`config.mk`:
```
export PLATFORM = ihp-sg13g2
export DESIGN_NAME = fifo_access_ctrl
export DESIGN_NICKNAME = d
export VERILOG_FILES = /design/src/rtl/fifo_access_ctrl.sv
export SDC_FILE = /design/constraint.sdc
export NUM_CORES = 1
export LEC_CHECK = 0
export BUFFER_PORTS_ARGS = -buffer_cell sg13g2_buf_4
export CAP_MARGIN = 10
export CORE_UTILIZATION = 35
export CTS_BUF_LIST = sg13g2_buf_8
export DETAILED_ROUTE_END_ITERATION = 12
export PLACE_DENSITY = 0.69
export SETUP_SLACK_MARGIN = 0.1
export SLEW_MARGIN = 20
export SYNTH_ARGS = -nofsm -noshare
export SYNTH_HDL_FRONTEND = slang
export SYNTH_SLANG_ARGS = --single-unit
```
`constraint.sdc`:
```
create_clock -name clk -period 1.2 [get_ports clk]
set_input_delay 0.12 -clock clk [delete_from_list [all_inputs] [get_ports clk]]
set_output_delay 0.12 -clock clk [all_outputs]
set_load 0.02 [all_outputs]
```
`src/rtl/fifo_access_ctrl.sv`:
```
// fifo_access_ctrl: shares one FIFO write port among NUM_WR producers with a
// round-robin arbiter and drains the FIFO read port to a single valid/ready
// consumer. A 2-entry output buffer hides the FIFO's 1-cycle read latency.
module fifo_access_ctrl #(
  parameter int unsigned NUM_WR = 4,
  parameter int unsigned DATA_W = 8
) (
  input  logic                     clk,
  input  logic                     rst,
  input  logic [NUM_WR-1:0]        wr_req,
  input  logic [NUM_WR*DATA_W-1:0] wr_data,
  output logic [NUM_WR-1:0]        wr_gnt,
  input  logic                     fifo_full,
  input  logic                     fifo_empty,
  output logic                     fifo_wr_cs,
  output logic                     fifo_wr_en,
  output logic [DATA_W-1:0]        fifo_data_in,
  output logic                     fifo_rd_cs,
  output logic                     fifo_rd_en,
  input  logic [DATA_W-1:0]        fifo_data_out,
  output logic                     rd_valid,
  input  logic                     rd_ready,
  output logic [DATA_W-1:0]        rd_data
);

  localparam int unsigned PTR_W  = (NUM_WR > 1) ? $clog2(NUM_WR) : 1;
  localparam int unsigned CNT_W  = 2;
  localparam int unsigned OCC_W  = 3;
  localparam int unsigned OB_MAX = 2;

  // ---------------------------------------------------------------------
  // Write side state
  // ---------------------------------------------------------------------
  logic [PTR_W-1:0]  rr_ptr_q, rr_ptr_d;
  logic [PTR_W-1:0]  sel_idx;
  logic              sel_found;
  logic              wr_go;
  logic [NUM_WR-1:0] gnt_vec;
  logic [DATA_W-1:0] wr_word;

  // ---------------------------------------------------------------------
  // Read side state
  // ---------------------------------------------------------------------
  logic [CNT_W-1:0]  ob_cnt_q, ob_cnt_d;
  logic [DATA_W-1:0] ob0_q, ob0_d;
  logic [DATA_W-1:0] ob1_q, ob1_d;
  logic              inflight_q, inflight_d;
  logic              rd_valid_q, rd_valid_d;
  logic              pop;
  logic              push;
  logic              issue;
  logic [OCC_W-1:0]  occ_after_pop;

  // Round-robin search starting just after the last granted requester.
  always_comb begin
    sel_idx   = '0;
    sel_found = 1'b0;
    for (int unsigned k = 1; k <= NUM_WR; k++) begin
      int unsigned cand;
      cand = (32'(rr_ptr_q) + k) % NUM_WR;
      if (!sel_found && wr_req[cand]) begin
        sel_found = 1'b1;
        sel_idx   = PTR_W'(cand);
      end
    end
  end

  // Write grant is gated by reset and by the FIFO full flag.
  always_comb begin
    wr_go   = rst && !fifo_full && sel_found;
    gnt_vec = '0;
    if (wr_go) begin
      gnt_vec = NUM_WR'(1) << sel_idx;
    end
  end

  // Mux the granted requester's slice onto the FIFO write data (0 when idle).
  always_comb begin
    wr_word = '0;
    for (int unsigned i = 0; i < NUM_WR; i++) begin
      if (gnt_vec[i]) begin
        wr_word = wr_data[i*DATA_W +: DATA_W];
      end
    end
  end

  // Pointer advances to the granted requester so it goes last next round.
  always_comb begin
    rr_ptr_d = rr_ptr_q;
    if (wr_go) begin
      rr_ptr_d = sel_idx;
    end
  end

  assign wr_gnt       = gnt_vec;
  assign fifo_wr_cs   = wr_go;
  assign fifo_wr_en   = wr_go;
  assign fifo_data_in = wr_word;

  // Read issue: only when the buffer plus in-flight word still has room
  // after this cycle's pop, so a returning word always has a slot.
  always_comb begin
    pop           = rd_valid_q && rd_ready;
    push          = inflight_q;
    occ_after_pop = OCC_W'(ob_cnt_q) + OCC_W'(inflight_q) - OCC_W'(pop);
    issue         = rst && !fifo_empty && (occ_after_pop < OCC_W'(OB_MAX));
  end

  assign fifo_rd_cs = issue;
  assign fifo_rd_en = issue;

  // Output buffer next state: ob0 is the head, ob1 the second entry.
  always_comb begin
    ob_cnt_d   = ob_cnt_q;
    ob0_d      = ob0_q;
    ob1_d      = ob1_q;
    inflight_d = issue;
    case ({push, pop})
      2'b10: begin
        if (ob_cnt_q == CNT_W'(0)) begin
          ob0_d    = fifo_data_out;
          ob_cnt_d = CNT_W'(1);
        end else if (ob_cnt_q == CNT_W'(1)) begin
          ob1_d    = fifo_data_out;
          ob_cnt_d = CNT_W'(2);
        end
      end
      2'b01: begin
        if (ob_cnt_q == CNT_W'(2)) begin
          ob0_d = ob1_q;
        end
        ob_cnt_d = ob_cnt_q - CNT_W'(1);
      end
      2'b11: begin
        if (ob_cnt_q == CNT_W'(1)) begin
          ob0_d = fifo_data_out;
        end else begin
          ob0_d = ob1_q;
          ob1_d = fifo_data_out;
        end
      end
      default: begin
      end
    endcase
    rd_valid_d = (ob_cnt_d != CNT_W'(0));
  end

  assign rd_valid = rd_valid_q;
  assign rd_data  = ob0_q;

  // State registers with synchronous active-low reset; an in-flight read
  // is dropped by clearing inflight_q.
  always_ff @(posedge clk) begin
    if (!rst) begin
      rr_ptr_q   <= PTR_W'(NUM_WR - 1);
      ob_cnt_q   <= '0;
      ob0_q      <= '0;
      ob1_q      <= '0;
      inflight_q <= 1'b0;
      rd_valid_q <= 1'b0;
    end else begin
      rr_ptr_q   <= rr_ptr_d;
      ob_cnt_q   <= ob_cnt_d;
      ob0_q      <= ob0_d;
      ob1_q      <= ob1_d;
      inflight_q <= inflight_d;
      rd_valid_q <= rd_valid_d;
    end
  end

endmodule
```
==> results.txt <==
----------------------------------------------------
[Outcome]
  Outcome ... finished, violations left
  Violations in the final reports ... setup timing

[Layout]
  Multi-input gate area in the final layout ... 1513 um2
  Number of diodes added for antenna fixing ... 0
  Total of fill cells in the finished design ... 428
  Post-route cell area ... 4473 um2
  Number of nets at the end of the flow ... 359
  Sequential standard cell area ... 1083 um2
  P&R area growth vs syn ... 60.48%
  Layout Cells excl Fill ... 310
  Utilization after layout ... 57.93%
  Fraction of layout cells with a size suffix above 1 ... 35.48%

[Synthesis]
  Post-synthesis instance total ... 187
  Area contributors post-synth ... sg13g2_dfrbpq_1, sg13g2_nand3_1, sg13g2_mux2_1
  Number of warning messages in the yosys log ... 1
  Most frequent cell after synthesis ... sg13g2_nand3_1
  Post-synthesis sequential area ratio ... 38.67%
  Post-synthesis cell type with the largest combined area ... sg13g2_dfrbpq_1
  Commonest cells post-synth ... sg13g2_nand3_1, sg13g2_dfrbpq_1, sg13g2_nand4_1
  Number of different library cells in the post-synthesis netlist ... 29
  Synthesized cell area ... 2787 um2
  Share of the synthesized area in the top cell type ... 38.67%
  Number of register bits inferred by synthesis ... 22
  Mean Syn Cell Area ... 14.90 um2
  Most used flip-flop cell after synthesis ... sg13g2_dfrbpq_1

[Worst hold path]
  Hold path endpoint ... inflight_q$_SDFF_PN0_
  Start point of the worst hold path ... fifo_empty
  Worst min-delay path category ... input port to register
  Worst hold stages ... 2

[Clock tree]
  Clk Tree Root Cell ... sg13g2_buf_8
  TritonCTS clock tree ... done
  Register clock-pin slew on the reported worst setup and hold paths ... 30 ps
  Buffer levels on the longest clock path ... 2
  Clock latency on the worst-skew pair ... 140 ps
  Number of buffers created by CTS ... 5
  Cts-stage hold buffer count ... 0
  Clock Sinks ... 22
  Total number of H-tree levels ... 2

[Worst setup path]
  Critical Path RT ... 1080 ps
  Kind of start point of the critical path ... register
  Reg-to-reg critical path endpoint ... rr_ptr_q[0]$_SDFFE_PN1P_
  Worst reg2reg setup slack ... 110 ps
  Worst reg2reg path startpoint ... rr_ptr_q[1]$_SDFFE_PN1P_
  Endpoint class of the critical path ... output port
  Worst EP arrival ... 1210 ps
  Cell depth of the worst flop-to-flop path ... 7
  Critical path class ... register to output port
  Peak fanout along the critical path ... 7

[Placed design]
  Total instance count after detailed placement ... 291
  Worst slack at placement ... 3.484 ps
  Area after detailed placement ... 4068 um2
  Number of I/O port buffers ... 73
  Global placer's final weighted congestion ... 0.4751
  Detailed-placement wirelength estimate ... 5641 um

[STA]
  Finish-stage setup viols ... 11
  Hold Fails Final Rpt ... 0
  Final Cycle Share ... 110.5%
  Max-fanout violation count ... 0
  Pins Over Slew Limit ... 0
  Relative max-transition margin ... 93.45%
  Unrepaired setup endpoints after global routing ... true
  Clock period minus worst slack ... 1326 ps
  Final setup margin ... -126.1 ps
  WHS ... 110.7 ps
  Maximum clock frequency ... 0.7541 GHz
  Layout Skew ... 2.579 ps
  Transition at the pin with the smallest max-transition slack ... 164.2 ps
  Setup_tns ... -1070 ps

[Global routing]
  Largest net degree at the start of global routing ... 9
  Global Route Usage Sum ... 6.345%
  Vias in the first global route ... 1686
  Antenna violations before repair ... 0
  Wire length of the first global-routing pass ... 10980 um
  Total congestion overflow ... 0

[Drt]
  Starting DRT DRC Count ... 80
  Via count of the routed design ... 1681
  Post-DRT Antenna Nets ... 0
  DRC Markers ... 0
  Post-detailed-routing wire length ... 7146 um
  Routed wirelength normalized by instance count ... 23.05 um
  Iteration count of the initial detailed-routing pass ... 4
  Vias per cell ... 5.423

[Die]
  Tap cell count ... 0
  Initial Util ... 36.10%
  Die height ... 124.2 um
  # IOs ... 74
  Die footprint ... 15430 um2
  Core Box Area ... 7720 um2
  Floorplan die width ... 124.2 um
  Cell Rows ... 23

[Power and ir drop]
  Power density relative to cell area ... 627.6 nW/um2
  Leakage power total ... 240.0 nW
  Final total power ... 2.807 mW
  Max VDD drop ... 6.067 mV

[Job]
  Number of maximum-capacitance violations ... 0

----------------------------------------------------
sequential cells by signal (all words and copies together), names as in the netlist:
signal / count
ob_cnt_q: 2
rr_ptr_q: 2
ob1_q: 8
inflight_q: 1
rd_valid: 1
rd_data: 8
cells by family after synthesis:
| logic type | count (synthesis) | share of synthesized area (%) |
|---|---|---|
| buf+inv | 23 | 7.878 |
| mux | 13 | 9.896 |
| flops | 22 | 38.67 |
| xor+xnor | 2 | 1.042 |
| simple gates | 104 | 34.12 |
| compound gates | 22 | 8.137 |
| other cells | 1 | 0.2604 |
report_power, final:
part	switching (mW)	internal [mW]	total, mW
Combinational	0.464	0.578	1.04
Sequential	0.0693	1.19	1.26
Clock	0.189	0.312	0.501
area by class of cell:
type / instances / area share [%]
Tie cell: 22 / 3.570
Clock buffer: 5 / 2.637
Inverter: 6 / 0.7302
Timing Repair Buffer: 112 / 34.77
Clock inverter: 2 / 0.2434
Sequential cell: 22 / 24.22
Multi-Input combinational cell: 141 / 33.83
layout by cell type, fill, tap and decap left out, types with 2 or more instances in the layout:
cell type	instances
sg13g2_mux4_1	2
sg13g2_nor2_2	2
sg13g2_nor2_1	10
sg13g2_dfrbpq_1	19
sg13g2_a21oi_2	2
sg13g2_xnor2_1	2
sg13g2_nor2b_1	10
sg13g2_a21o_1	4
sg13g2_buf_2	8
sg13g2_nand3b_1	2
sg13g2_buf_8	18
sg13g2_dfrbpq_2	3
sg13g2_nand2_1	9
sg13g2_a21oi_1	11
sg13g2_and2_1	7
sg13g2_mux2_1	11
sg13g2_nand2_2	4
sg13g2_tiehi	22
sg13g2_nand3_1	23
sg13g2_nand4_1	18
sg13g2_nor3_1	12
sg13g2_nand2b_1	3
sg13g2_inv_1	8
sg13g2_o21ai_1	3
sg13g2_buf_4	71
sg13g2_buf_1	20
worst max path at each step:
| stage | from | endpoint | slack [ps] | depth (start not counted) |
|---|---|---|---|---|
| after floorplan | rd_valid$_SDFF_PN0_ | fifo_rd_en | 100 | 5 |
| after global placement | wr_req[0] | fifo_data_in[4] | 30 | 9 |
| after detailed placement | wr_req[0] | fifo_data_in[1] | 3 | 8 |
| after CTS | rr_ptr_q[1]$_SDFFE_PN1P_ | fifo_data_in[5] | -100 | 7 |
| after global routing | rr_ptr_q[1]$_SDFFE_PN1P_ | fifo_data_in[4] | -210 | 8 |
| final | rr_ptr_q[1]$_SDFFE_PN1P_ | fifo_data_in[4] | -130 | 7 |
critical path, cell delays in order, from the launching register on:
cell             delay (ps)
sg13g2_dfrbpq_2         210
sg13g2_mux2_1           180
sg13g2_and2_1            80
sg13g2_a221oi_1         110
sg13g2_buf_4            170
sg13g2_nand4_1          100
sg13g2_nand4_1           90
sg13g2_buf_4            110
layer usage:
metal	vias to the layer above	GRT usage, %	wire, um
Metal3	16	8.417	2654
Metal2	756	18.26	4414
Metal5	-	0	0
Metal4	0	0	77
Metal1	909	-	-
repair_timing:
action,CTS,global route
setup endpoints to repair,14,29
setup buffers,6,6
resized for setup,24,6
pin swaps,26,7
Power figures use the tool's default switching activity.
